$ cat src/rtl/meta_resolver.sv
// meta_resolver: round-robin responder that hands a resolved bit to one requesting DFFx cell at a time.
// Grant registered one edge after M; 3-cycle minimum handshake; a cell that never acks is dropped after TIMEOUT+1 cycles.
module meta_resolver #(
  parameter int          N       = 4,
  parameter logic [15:0] SEED    = 16'hACE1,
  parameter int          TIMEOUT = 15
) (
  input  logic         CK,
  input  logic         RS,
  input  logic [N-1:0] M,
  input  logic [N-1:0] T,
  input  logic [1:0]   mode,
  output logic         rD,
  output logic [N-1:0] rV,
  output logic         busy,
  output logic         err,
  output logic [15:0]  count
);

  localparam logic [15:0] SEED_EFF = (SEED == 16'h0000) ? 16'h0001 : SEED;
  localparam int          GW       = (N > 1) ? $clog2(N) : 1;

  typedef enum logic [1:0] {IDLE, OFFER, DRAIN} state_t;

  state_t         state;
  logic [GW-1:0]  ptr;
  logic [GW-1:0]  g;
  logic [15:0]    lfsr;
  logic [7:0]     wcnt;

  logic           pick_vld;
  logic [GW-1:0]  pick_idx;
  logic [N-1:0]   pick_oh;
  logic [GW:0]    j;
  logic           pol;

  function automatic logic [GW-1:0] inc_wrap(input logic [GW-1:0] v);
    if (v == GW'(N - 1)) return '0;
    return v + 1'b1;
  endfunction

  // Scan from the highest offset down so the last hit is the one nearest ptr.
  always_comb begin
    pick_vld = 1'b0;
    pick_idx = '0;
    j        = '0;
    for (int k = N - 1; k >= 0; k--) begin
      j = {1'b0, ptr} + (GW + 1)'(k);
      if (j >= (GW + 1)'(N)) j = j - (GW + 1)'(N);
      if (M[j[GW-1:0]]) begin
        pick_vld = 1'b1;
        pick_idx = j[GW-1:0];
      end
    end
  end

  always_comb begin
    pick_oh           = '0;
    pick_oh[pick_idx] = 1'b1;
  end

  // rD still holds the previously issued bit, which is what toggle inverts.
  always_comb begin
    case (mode)
      2'b00:   pol = lfsr[0];
      2'b01:   pol = 1'b0;
      2'b10:   pol = 1'b1;
      default: pol = ~rD;
    endcase
  end

  always_ff @(posedge CK or posedge RS) begin
    if (RS) begin
      state <= IDLE;
      ptr   <= '0;
      g     <= '0;
      lfsr  <= SEED_EFF;
      wcnt  <= '0;
      rD    <= 1'b0;
      rV    <= '0;
      busy  <= 1'b0;
      err   <= 1'b0;
      count <= '0;
    end else begin
      case (state)
        IDLE: begin
          if (pick_vld) begin
            g     <= pick_idx;
            rD    <= pol;
            rV    <= pick_oh;
            wcnt  <= '0;
            busy  <= 1'b1;
            state <= OFFER;
            if (mode == 2'b00)
              lfsr <= {1'b0, lfsr[15:1]} ^ (lfsr[0] ? 16'hB400 : 16'h0000);
          end
        end
        OFFER: begin
          if (T[g]) begin
            rV    <= '0;
            state <= DRAIN;
            if (count != 16'hFFFF) count <= count + 16'd1;
          end else if (!M[g]) begin
            rV    <= '0;
            ptr   <= inc_wrap(g);
            busy  <= 1'b0;
            state <= IDLE;
          end else if (wcnt == 8'(TIMEOUT)) begin
            rV    <= '0;
            err   <= 1'b1;
            ptr   <= inc_wrap(g);
            busy  <= 1'b0;
            state <= IDLE;
          end else begin
            wcnt <= wcnt + 8'd1;
          end
        end
        DRAIN: begin
          if (!T[g]) begin
            ptr   <= inc_wrap(g);
            busy  <= 1'b0;
            state <= IDLE;
          end
        end
        default: begin
          rV    <= '0;
          busy  <= 1'b0;
          state <= IDLE;
        end
      endcase
    end
  end

endmodule

$ cat config.mk
export PLATFORM = ihp-sg13g2
export DESIGN_NAME = meta_resolver
export DESIGN_NICKNAME = d
export VERILOG_FILES = /design/src/rtl/meta_resolver.sv
export SDC_FILE = /design/constraint.sdc
export NUM_CORES = 1
export LEC_CHECK = 0
export BUFFER_PORTS_ARGS = -buffer_cell sg13g2_buf_2
export CAP_MARGIN = 25
export CORE_MARGIN = 20
export CORE_UTILIZATION = 61
export CTS_CLUSTER_DIAMETER = 30
export CTS_CLUSTER_SIZE = 8
export DETAILED_ROUTE_END_ITERATION = 6
export GPL_TIMING_DRIVEN = 0
export PLACE_DENSITY = 0.91
export SLEW_MARGIN = 30
export SYNTH_ARGS = -nofsm -noshare
export SYNTH_HDL_FRONTEND = slang
export SYNTH_SLANG_ARGS = --single-unit
export TNS_END_PERCENT = 30
$ cat constraint.sdc
create_clock -name CK -period 2.95 [get_ports CK]
set_clock_uncertainty 0.05 [all_clocks]
set_input_delay 0.1475 -clock CK [delete_from_list [all_inputs] [get_ports CK]]
set_output_delay 0.1475 -clock CK [all_outputs]
set_load 0.005 [all_outputs]
[Word-level counts from Yosys, hierarchy flattened]
Index checks and enable logic that the tools add are counted.
Cells by class
  add/subtract/negate cells: 10
  $lt $le $gt $ge: 11
  equality and inequality tests: 14
  mux-type cells: 69
  bitwise logic cells: 4
  reductions and logical operators: 14
Operator list (number)
  2-bit 2-to-1 mux: 21
  8-bit 2-to-1 mux: 4
  1-bit 2-to-1 mux: 26
  2-bit by 3-bit < comparator with 1-bit output (second input constant): 6
  16-bit by 1-bit adder with 16-bit output (second input constant): 1
  16-bit 2-to-1 mux: 1
  4-bit 2-to-1 mux: 4
  16-bit != test (second input constant): 1
  8-bit case mux with 2 select lines: 1
  15-bit by 16-bit bitwise XOR with 16-bit output: 1
  1-bit binary-select mux with 2-bit select: 6
  4-bit case mux with 3 select lines: 1
  3-bit AND reduction: 4
  4-bit AND reduction: 3
  2-bit != test (second input constant): 5
  3-bit greater-or-equal comparator (second input constant): 3
  8-bit by 1-bit adder with 8-bit output (second input constant): 1
  8-bit by 4-bit == test with 1-bit output (second input constant): 1
  2-bit by 1-bit subtractor with 2-bit output (second input constant): 4
  2-bit by 2-bit adder with 3-bit output (second input constant): 2
  2-bit == test (second input constant): 3
  1-bit case mux with 3 select lines: 2
  2-bit case mux with 3 select lines: 1
  5-bit AND reduction: 1
  14 further kinds: 19
Word-level totals
  register bits: 53
  input port bits: 12
  output and inout bits: 23
  logic and storage cells: 132

[Longest topological paths before layout]
Gate-level depths: netlist of run 1.
  depth after elaboration: 15
  depth in mapped cells: 7
  depth with buffers taken out: 5

[Worst setup path after synthesis of run 1]
No wires, ideal clock.
  kind: reg2reg
  start point: register g[0]
  end point: register rV[0]
  library setup time: 0.117 ns
  data arrival time: 1.076 ns
  required time: 2.783 ns
  path slack: 1.706 ns
  cell stages (with the launch flop): 6
  buffers on the path: 0
  period minus slack after synthesis: 1.244 ns
  path through: dfrbpq_1 -> mux4_1 -> nor2b_2 -> nand3_1 -> o21ai_1 -> a21o_1
Between the ends
  word-level cells in the longest chain between the ends: 5
  elaborated cells between the ends (all ways): 9
  classes of those cells: 1 x eq/ne; 7 x mux; 1 x reduce/logical
Ends and longest elaborated chain
  from (decl): line 27  | logic [GW-1:0] g;
  from (signal assigned): line 88  | g <= pick_idx;
  1-bit binary-select mux with 2-bit select: line 103  | end else if (!M[g]) begin
  1-bit 2-to-1 mux (implied by the code): line 103
  4-bit 2-to-1 mux: line 103
  4-bit 2-to-1 mux: line 99  | if (T[g]) begin
  4-bit case mux with 3 select lines: line 85  | case (state)
  to (signal assigned): line 90  | rV <= pick_oh;
  to (decl): line 14  | output logic [N-1:0] rV,
Several ways; a longest one is shown, not always the timed one. The select of a mux whose other input is x is not followed.
A chain may end at the register's enable or synchronous reset.

[Final worst setup path of run 1]
  start point: register state[0]
  end point: register count[12]
Between the ends
  word-level cells in the longest chain between the ends: 2
Ends and longest elaborated chain
  from (decl): line 25  | state_t state;
  from (signal assigned): line 74  | state <= IDLE;
  from (signal assigned): line 93  | state <= OFFER;
  from (signal assigned): line 101  | state <= DRAIN;
  2-bit by 1-bit == test with 1-bit output: line 85
  3-bit AND reduction (no source line)
  to (signal assigned): line 102  | if (count != 16'hFFFF) count <= count + 16'd1;
  to (decl): line 17  | output logic [15:0] count
Every way passes these cells.

==> results.py, run 1 <==
metrics = {
    "global_route": {
        "grt.total_usage": 0.0646,
        "antenna_found_initial": 0,
        "grt-ovfl-total": 0,
        "grt_pass1_wl_um": 11500,
        "grt_max_degree": 9,
        "grt_pass1_vias": 1894,
    },
    "detailed_routing": {
        "remaining_drc_errors": 0,
        "route.vias.total": 1801,
        "viasPerCell": 6.15,
        "wl_um": 7040,
        "wl_per_cell_um": 24.0,
        "drtIter0Drc": 166,
        "antenna_left": 0,
        "dr.pass1.iters": 4,
    },
    "cts": {
        "cts_sinks": 53,
        "cts_tree": "done",
        "holdBufCountCts": 0,
        "cts_buffers": 9,
        "clk_path_buf_depth": 2,
        "cts_resized": 0,
        "cts_root_buffer": "buf_4",
        "clock_latency_ns": 0.23,
        "cts_setup_buffers": 0,
        "htreeDepth": 3,
        "path_clk_slew_ns": 0.05,
    },
    "worst_setup_path": {
        "crit_family": "simple AND/OR/NAND/NOR gates",
        "crit_path_top_delay_cell": "nor4_2",
        "crit_path_start_kind": "flop",
        "critPathKind": "reg -> reg",
        "critPathMaxStageDelay_ns": 0.24,
        "critPathMaxFanout": 8,
        "critPathBufInv": 2,
        "critPathArrivalTime_ns": 1.55,
        "cp_cell_sequence": "buf_2 > buf_1 > nor2b_2 > nand2_1 > nor4_2 > nand3_1 > xnor2_1",
        "required_ns": 3.01,
        "end_kind": "flop",
    },
    "yosys": {
        "synth_comb_area_leader": "simple AND/OR/NAND/NOR gates",
        "synthDistinctLibCells": 29,
        "synth_nets": 245,
        "synth_area_leaders": "dfrbpq_1 (57%), mux2_1 (4.4%), xnor2_1 (4.2%)",
        "synth_top_area_frac": 0.571,
        "synth-seq-area-share": 0.571,
        "yosys.area.top_type": "dfrbpq_1",
        "synth-compound-area-share": 0.0687,
        "synthMuxAreaShare": 0.0607,
        "synth_area_sq_mm": 0.00454,
        "synth_xor_xnor_area_share": 0.0703,
        "synthSimpleGateAreaFrac": 0.208,
        "synthCells": 233,
        "ys.flop_type": "dfrbpq_1",
        "ys_ff_latch": 53,
        "avgSynthCellArea_sq_um": 19.5,
        "ys_warn_count": 1,
    },
    "timing": {
        "fmax_mhz": 675,
        "period_share": 0.502,
        "final_max_slew_viol_count": 0,
        "rsz0062_at_grt": "no",
        "drv_fanout": 0,
        "slew-limit-headroom": 0.794,
        "holdWs_ns": 0.0790,
        "hold_viol": 0,
        "period_minus_slack_ns": 1.48,
        "worst_pin_slew_ns": 0.516,
        "tns_ns": 0,
        "setup_violations": 0,
        "fin_ws_ns": 1.47,
    },
    "floorplan": {
        "well_tap_count": 0,
        "fp-row-count": 22,
        "die_x_um": 126,
        "io_pins": 35,
        "die_y_um": 126,
        "core_sq_mm": 0.00715,
        "start_util": 0.636,
        "dieArea_sq_mm": 0.0160,
    },
    "pwr": {
        "irDropWorstVdd_uv": 5520,
        "p_per_area_mw_per_mm2": 419,
        "leakage_nw": 159,
        "power_mw": 2.14,
    },
    "finish": {
        "layout.nets": 304,
        "nFillCells": 315,
        "syn_to_final_growth_pct": 12.3,
        "post_route_cells_drive_above_1_share": 0.184,
        "fin_area_sq_mm": 0.00510,
        "antenna_cells": 0,
    },
    "status": {
        "status": "finished clean",
    },
    "placement": {
        "io_buffers": 34,
        "place_area_sq_mm": 0.00495,
        "place_congestion": 0.508,
        "preCtsSetupSlack_ns": 1.44,
        "hpwl_um": 5460,
    },
    "job": {
        "cap_violations": 0,
    },
    "hold_path": {
        "min_path_type": "in -> reg",
    },
}
synth_stat cells, drive strengths merged, types with 7 or more instances:
cell,number
mux2,11
dfrbpq,53
a21o,7
o21ai,17
buf,7
xnor2,13
nand3,16
nand4,9
xor2,9
nor2,11
nor4,7
nand2b,10
nand2,23
cell usage in the layout (no fill, tap or decap):
cell type	instances
buf_2	39
and3_1	3
and3_2	1
xor2_1	9
nand2b_1	10
nor2b_2	2
nor3_1	5
or2_1	2
inv_1	9
a21oi_1	6
dfrbpq_1	53
or3_1	5
mux2_1	11
nor4_1	6
nand2_1	23
buf_1	16
a21o_1	7
mux4_1	2
nand3_1	16
nor2_2	2
nand4_1	9
o21ai_1	17
nor2_1	9
buf_4	9
and2_1	3
a221oi_1	1
xnor2_1	13
nor4_2	1
nor2b_1	3
and4_1	1
layer usage:
| layer | routed length [um] | GRT usage | vias up |
|---|---|---|---|
| Metal4 | 144 | 0.00120 | 0 |
| Metal5 | 0 | 0 | - |
| Metal2 | 3940 | 0.177 | 790 |
| Metal3 | 2960 | 0.0921 | 30 |
| Metal1 | - | - | 981 |
report_power, final:
part	internal (mW)	switching, mW	total (mW)
combinational	0.250	0.247	0.498
sequential	1.27	0.106	1.38
clock	0.115	0.147	0.262
layout make-up:
type	instances	area [sq um]	share of cell area
sequential	53	2600	0.509
multi-input combinational	167	1850	0.364
timing repair buffer	48	410	0.0804
clock buffer	9	131	0.0256
buffer	7	59.9	0.0117
inverter	6	32.7	0.00640
clock inverter	3	16.3	0.00320
cell families after synthesis:
kind of cell              after synthesis
and+or+nand+nor                       101
DFF                                    53
AOI/OAI and AO/OA                      31
xor gates and xnor gates               22
muxes                                  13
buffers and inverters                  13
state kept, by name, summed over array words and instances, names as in the netlist:
signal  cells
count      16
lfsr       16
wcnt        8
rV          4
g           2
ptr         2
state       2
busy        1
err         1
rD          1
worst register-to-register path, delay by kind of cell, from the launching register on:
kind                   cells  stage delay [ns]
XOR/XNOR                   1             0.10
AND/OR/NAND/NOR            4             0.79
flip-flops                 1             0.19
buffers and inverters      2             0.24
per-stage QoR:
stage          std cells  utilization
2_1_floorplan        233            -
3_3_place_gp         267        0.679
3_5_place_dp         281        0.693
4_1_cts              293        0.714
5_1_grt              293        0.714
6_report             293        0.714
final timing paths:
| check | cells past startpoint | slack (ns) | from | to |
|---|---|---|---|---|
| max in group asynchronous | 4 | 2.30 | RS | rV[1]$_DFFE_PP0P_ |
| worst min register to register | 1 | 0.22 | lfsr[10]$_DFFE_PP1P_ | lfsr[9]$_DFFE_PP0P_ |
| worst max register to register | 7 | 1.47 | state[0]$_DFFE_PP0P_ | count[12]$_DFFE_PP0P_ |
| worst max-delay path | 7 | 1.47 | state[0]$_DFFE_PP0P_ | count[12]$_DFFE_PP0P_ |
| worst min-delay path | 4 | 0.08 | mode[0] | rD$_DFFE_PP0P_ |
| min in group asynchronous | 3 | 0.24 | RS | wcnt[0]$_DFFE_PP0P_ |
(Power assumes the default switching activity.)
==> run 2: changes to the inputs <==
CORE_UTILIZATION = 57   (was 61)
PLACE_DENSITY = 0.86   (was 0.91)
clock period = 1.4 ns   (was 2.95 ns; I/O delays follow)
==> run 2 against run 1 <==
Setup slack got worse by 1.4 ns; flip-flop and latch count did not move; die area rose by 4.8%; maximum frequency rose by 11%; sequential power rose by 110%; count of clock-buffer cells in the layout did not move.
==> results.py, run 2 (synthesis results as in run 1) <==
metrics = {
    "finish": {
        "post_route_cells_drive_above_1_share": 0.208,
        "antenna_cells": 0,
        "fin_area_sq_mm": 0.00517,
        "layout.nets": 309,
        "nFillCells": 340,
        "final_util": 0.701,
        "reg.largest.list": "count: 16 flops, lfsr: 16 flops, wcnt: 8 flops",
        "final_common_cell": "dfrbpq_1",
        "layout_common_cells": "dfrbpq_1 (52), buf_2 (41), nand2_1 (22)",
        "syn_to_final_growth_pct": 13.9,
    },
    "cts": {
        "clk_path_buf_depth": 2,
        "htreeDepth": 3,
        "cts_sinks": 53,
        "cts_buffers": 9,
        "cts_root_buffer": "buf_4",
        "path_clk_slew_ns": 0.05,
        "cts_tree": "done",
        "clock_latency_ns": 0.24,
    },
    "detailed_routing": {
        "route.vias.total": 1835,
        "wl_um": 7180,
        "wl_per_cell_um": 24.1,
        "metal2_length_um": 3890,
        "drtIter0Drc": 124,
        "dr.pass1.iters": 4,
        "remaining_drc_errors": 0,
        "metal4_length_um": 175,
        "highest_layer": "Metal4",
        "antenna_left": 0,
        "viasPerCell": 6.16,
        "route.metal3.wl_um": 3110,
    },
    "floorplan": {
        "start_util": 0.615,
        "die_y_um": 129,
        "well_tap_count": 0,
        "io_pins": 35,
        "fp-row-count": 22,
        "core_sq_mm": 0.00738,
        "dieArea_sq_mm": 0.0167,
        "die_x_um": 129,
    },
    "global_route": {
        "grt_pass1_wl_um": 11300,
        "grt_max_degree": 9,
        "grt_pass1_vias": 1803,
        "grt-ovfl-total": 0,
        "antenna_found_initial": 0,
        "grt.total_usage": 0.0621,
    },
    "pwr": {
        "power_mw": 4.54,
        "leakage_nw": 169,
        "p_per_area_mw_per_mm2": 877,
        "irDropWorstVdd_uv": 8840,
    },
    "timing": {
        "period_share": 0.954,
        "fmax_mhz": 748,
        "drv_fanout": 0,
        "final_max_slew_viol_count": 0,
        "worst_pin_slew_ns": 0.487,
        "hold_viol": 0,
        "rsz0062_at_grt": "yes",
        "slew-limit-headroom": 0.806,
        "setup_violations": 0,
        "holdWs_ns": 0.0295,
        "tns_ns": 0,
        "period_minus_slack_ns": 1.34,
    },
    "placement": {
        "hpwl_um": 5350,
        "place_area_sq_mm": 0.00495,
        "place_congestion": 0.498,
        "io_buffers": 34,
    },
    "worst_setup_path": {
        "crit_family": "simple AND/OR/NAND/NOR gates",
        "end_kind": "flop",
        "cp_cell_sequence": "mux4_1 > nor2b_2 > nand3_1 > buf_4 > or3_1 > a21oi_1",
        "critPathArrivalTime_ns": 1.40,
        "critPathMaxFanout": 6,
        "critPathBufInv": 1,
        "crit_path_start_kind": "flop",
        "crit_path_top_delay_cell": "mux4_1",
        "required_ns": 1.46,
        "critPathKind": "reg -> reg",
        "critPathMaxStageDelay_ns": 0.32,
    },
    "job": {
        "cap_violations": 0,
    },
    "hold_path": {
        "min_path_type": "in -> reg",
    },
    "status": {
        "status": "finished clean",
    },
}
## run 2: routing by layer
metal / GRT usage / up-vias
Metal3: 0.0929 / 27
Metal2: 0.164 / 817
Metal4: 0 / 0
Metal5: 0 / -
Metal1: - / 991
## run 2: worst paths after layout
kind	startpoint	to	slack, ns	cells past startpoint
worst min register to register	lfsr[12]$_DFFE_PP0P_	lfsr[11]$_DFFE_PP1P_	0.23	1
worst max-delay path	g[0]$_DFFE_PP0P_	wcnt[2]$_DFFE_PP0P_	0.06	6
min in group asynchronous	RS	lfsr[5]$_DFFE_PP1P_	0.25	4
max in group asynchronous	RS	count[0]$_DFFE_PP0P_	0.77	5
worst max register to register	g[0]$_DFFE_PP0P_	wcnt[2]$_DFFE_PP0P_	0.06	6
worst min-delay path	mode[0]	rD$_DFFE_PP0P_	0.03	4
## run 2: where the power goes
group | switching, mW | internal [mW] | total, mW
Combinational | 0.524 | 0.559 | 1.08
Sequential | 0.219 | 2.68 | 2.90
Clock | 0.312 | 0.243 | 0.555
## run 2: layout make-up
type,instances,area (sq um),area share
plain buffers,7,59.9,0.0116
clock buffers,9,131,0.0252
clock inverters,3,16.3,0.00316
inverters,6,32.7,0.00631
multi-input cells,167,1860,0.359
flip-flops and latches,53,2600,0.502
repair buffers,53,479,0.0926
## run 2: repair_timing
action | in CTS | in global routing
pin swaps | 2 | 2
hold buffers | 0 | 0
setup endpoints to repair | 18 | 15
setup buffers | 2 | 3
gates resized for setup | 5 | 5
## run 2: stage by stage
stage,std cells,setup WS [ns]
after floorplan,233,0.144
after global placement,267,-0.194
after CTS,295,0.00358
after detailed placement,281,-0.0875
after global routing,298,-0.0310
final,298,0.0640
## run 2: worst reg2reg max path: cells and delay by family (launching register included)
kind	cells	stage delay, ns
compound gates	1	0.06
buf+inv	1	0.12
flops	1	0.24
mux	1	0.32
simple gates	3	0.41
==> run 3: changes to the inputs <==
PLACE_DENSITY = 0.81   (was 0.86)
==> run 3 against run 2 <==
Non-clock buffer count increased by 3; first-iteration DRC count fell by 10%; maximum frequency fell by 0.95%; critical endpoint is now lfsr[1]$_DFFE_PP0P_; count of clock-buffer cells in the layout stayed put; register-to-register slack hardly changed; combinational power hardly changed; hold slack got worse by 0.0017 ns; die area is the same; sequential power about the same; clock power down 0.7%; routed wire length up 4.6%; final cell count is 1.0% higher.
==> results.py, run 3 (synthesis results as in run 1) <==
metrics = {
    "timing": {
        "final_max_slew_viol_count": 0,
        "worst_pin_slew_ns": 0.503,
        "slew-limit-headroom": 0.800,
        "holdWs_ns": 0.0278,
        "drv_fanout": 0,
        "fin_ws_ns": 0.0511,
        "hold_viol": 0,
        "period_minus_slack_ns": 1.35,
        "rsz0062_at_grt": "yes",
        "period_share": 0.963,
        "fmax_mhz": 741,
        "setup_violations": 0,
    },
    "pwr": {
        "share_seq_of_total_power": 0.637,
        "leakage_nw": 165,
        "p_per_area_mw_per_mm2": 880,
        "switching_share": 0.237,
        "p_int_mw": 3.49,
        "power_mw": 4.57,
        "switchingPower_mw": 1.08,
        "pwr-share-clk": 0.121,
        "p_comb_frac": 0.242,
        "irDropWorstVdd_uv": 12400,
    },
    "global_route": {
        "grt_max_degree": 9,
        "grt_pass1_wl_um": 11900,
        "grt_pass1_vias": 1879,
        "antenna_found_initial": 0,
        "grt.total_usage": 0.0642,
        "grt-ovfl-total": 0,
    },
    "detailed_routing": {
        "route.vias.total": 1909,
        "drtIter0Drc": 111,
        "antenna_left": 0,
        "wl_per_cell_um": 24.9,
        "dr.pass1.iters": 4,
        "wl_um": 7510,
        "remaining_drc_errors": 0,
        "viasPerCell": 6.34,
    },
    "worst_setup_path": {
        "critPathKind": "reg -> reg",
        "crit_start": "state[1]$_DFFE_PP0P_",
        "crit_path_start_kind": "flop",
        "reg2reg_depth": 8,
        "required_ns": 1.47,
        "worstReg2RegStart": "state[1]$_DFFE_PP0P_",
        "critPathMaxFanout": 8,
        "end_kind": "flop",
        "critPathArrivalTime_ns": 1.42,
    },
    "cts": {
        "cts_buffers": 9,
        "htreeDepth": 3,
        "clk_path_buf_depth": 2,
        "cts_sinks": 53,
        "path_clk_slew_ns": 0.05,
        "clock_latency_ns": 0.24,
        "cts_root_buffer": "buf_4",
        "cts_tree": "done",
    },
    "placement": {
        "hpwl_um": 5560,
        "dp.cells": 281,
        "place_congestion": 0.501,
        "io_buffers": 34,
        "preCtsSetupSlack_ns": -0.0745,
        "place_area_sq_mm": 0.00495,
    },
    "floorplan": {
        "die_x_um": 129,
        "start_util": 0.615,
        "io_pins": 35,
        "die_y_um": 129,
        "well_tap_count": 0,
        "core_sq_mm": 0.00738,
        "dieArea_sq_mm": 0.0167,
        "fp-row-count": 22,
    },
    "finish": {
        "syn_to_final_growth_pct": 14.3,
        "final_common_cell": "dfrbpq_1",
        "layout.nets": 312,
        "layout_common_cells": "dfrbpq_1 (52), buf_2 (44), nand2_1 (21)",
        "antenna_cells": 0,
        "post_route_cells_drive_above_1_share": 0.209,
        "reg.largest.list": "count: 16 flops, lfsr: 16 flops, wcnt: 8 flops",
        "fin_area_sq_mm": 0.00519,
        "stdcell_count": 301,
    },
    "job": {
        "cap_violations": 0,
    },
    "hold_path": {
        "hold_depth": 4,
        "min_path_type": "in -> reg",
        "holdCritStartpoint": "mode[0]",
    },
    "status": {
        "status": "finished clean",
    },
}
[run 3: power by group through the flow]
stage	sequential (mW)	clock (mW)	combinational, mW
2_1_floorplan	2.88	0	0.746
3_3_place_gp	2.93	0	0.980
3_5_place_dp	2.94	0	1.05
4_1_cts	2.92	0.566	1.08
5_1_grt	2.95	0.623	1.22
6_report	2.91	0.551	1.11
[run 3: what timing repair did]
item / in CTS / in global routing
endpoints found under the setup margin: 12 / 27
hold buffers: 1 / 0
hold endpoints to repair: 1 / 0
gates resized for setup: 3 / 3
pin swaps: 0 / 3
setup buffers: 3 / 4
[run 3: final timing paths]
path,to,slack (ns)
max in group asynchronous,lfsr[3]$_DFFE_PP0P_,0.49
worst max-delay path,lfsr[1]$_DFFE_PP0P_,0.05
worst max register to register,lfsr[1]$_DFFE_PP0P_,0.05
min in group asynchronous,wcnt[7]$_DFFE_PP0P_,0.26
worst min-delay path,rD$_DFFE_PP0P_,0.03
worst min register to register,lfsr[9]$_DFFE_PP0P_,0.22
[run 3: routing by layer]
metal / vias to the layer above / GRT usage / wire, um
Metal4: 0 / 0 / 130
Metal2: 883 / 0.163 / 4140
Metal1: 995 / - / -
Metal5: - / 0 / 0
Metal3: 31 / 0.101 / 3240
[run 3: stage by stage]
stage | setup TNS (ns) | util
after floorplan | 0 | -
after global placement | -11.57 | 0.657
after detailed placement | -0.562 | 0.671
after CTS | 0 | 0.697
after global routing | -0.153 | 0.703
final | 0 | 0.703
[run 3: area by class of cell]
cell class	instances	area (sq um)
buffer	7	59.9
clock buffer	9	131
clock inverter	3	16.3
fill	349	2190
inverter	6	32.7
multi-input combinational	167	1860
sequential	53	2600
timing repair buffer	56	494
[run 3: worst max-delay path, cell delays in order (launching register included)]
cell and delay, ns:
dfrbpq_1 0.17, buf_1 0.08, buf_2 0.13, or3_1 0.17, or3_1 0.13, buf_2 0.12, buf_2 0.11, buf_2 0.12
mux2_1 0.15
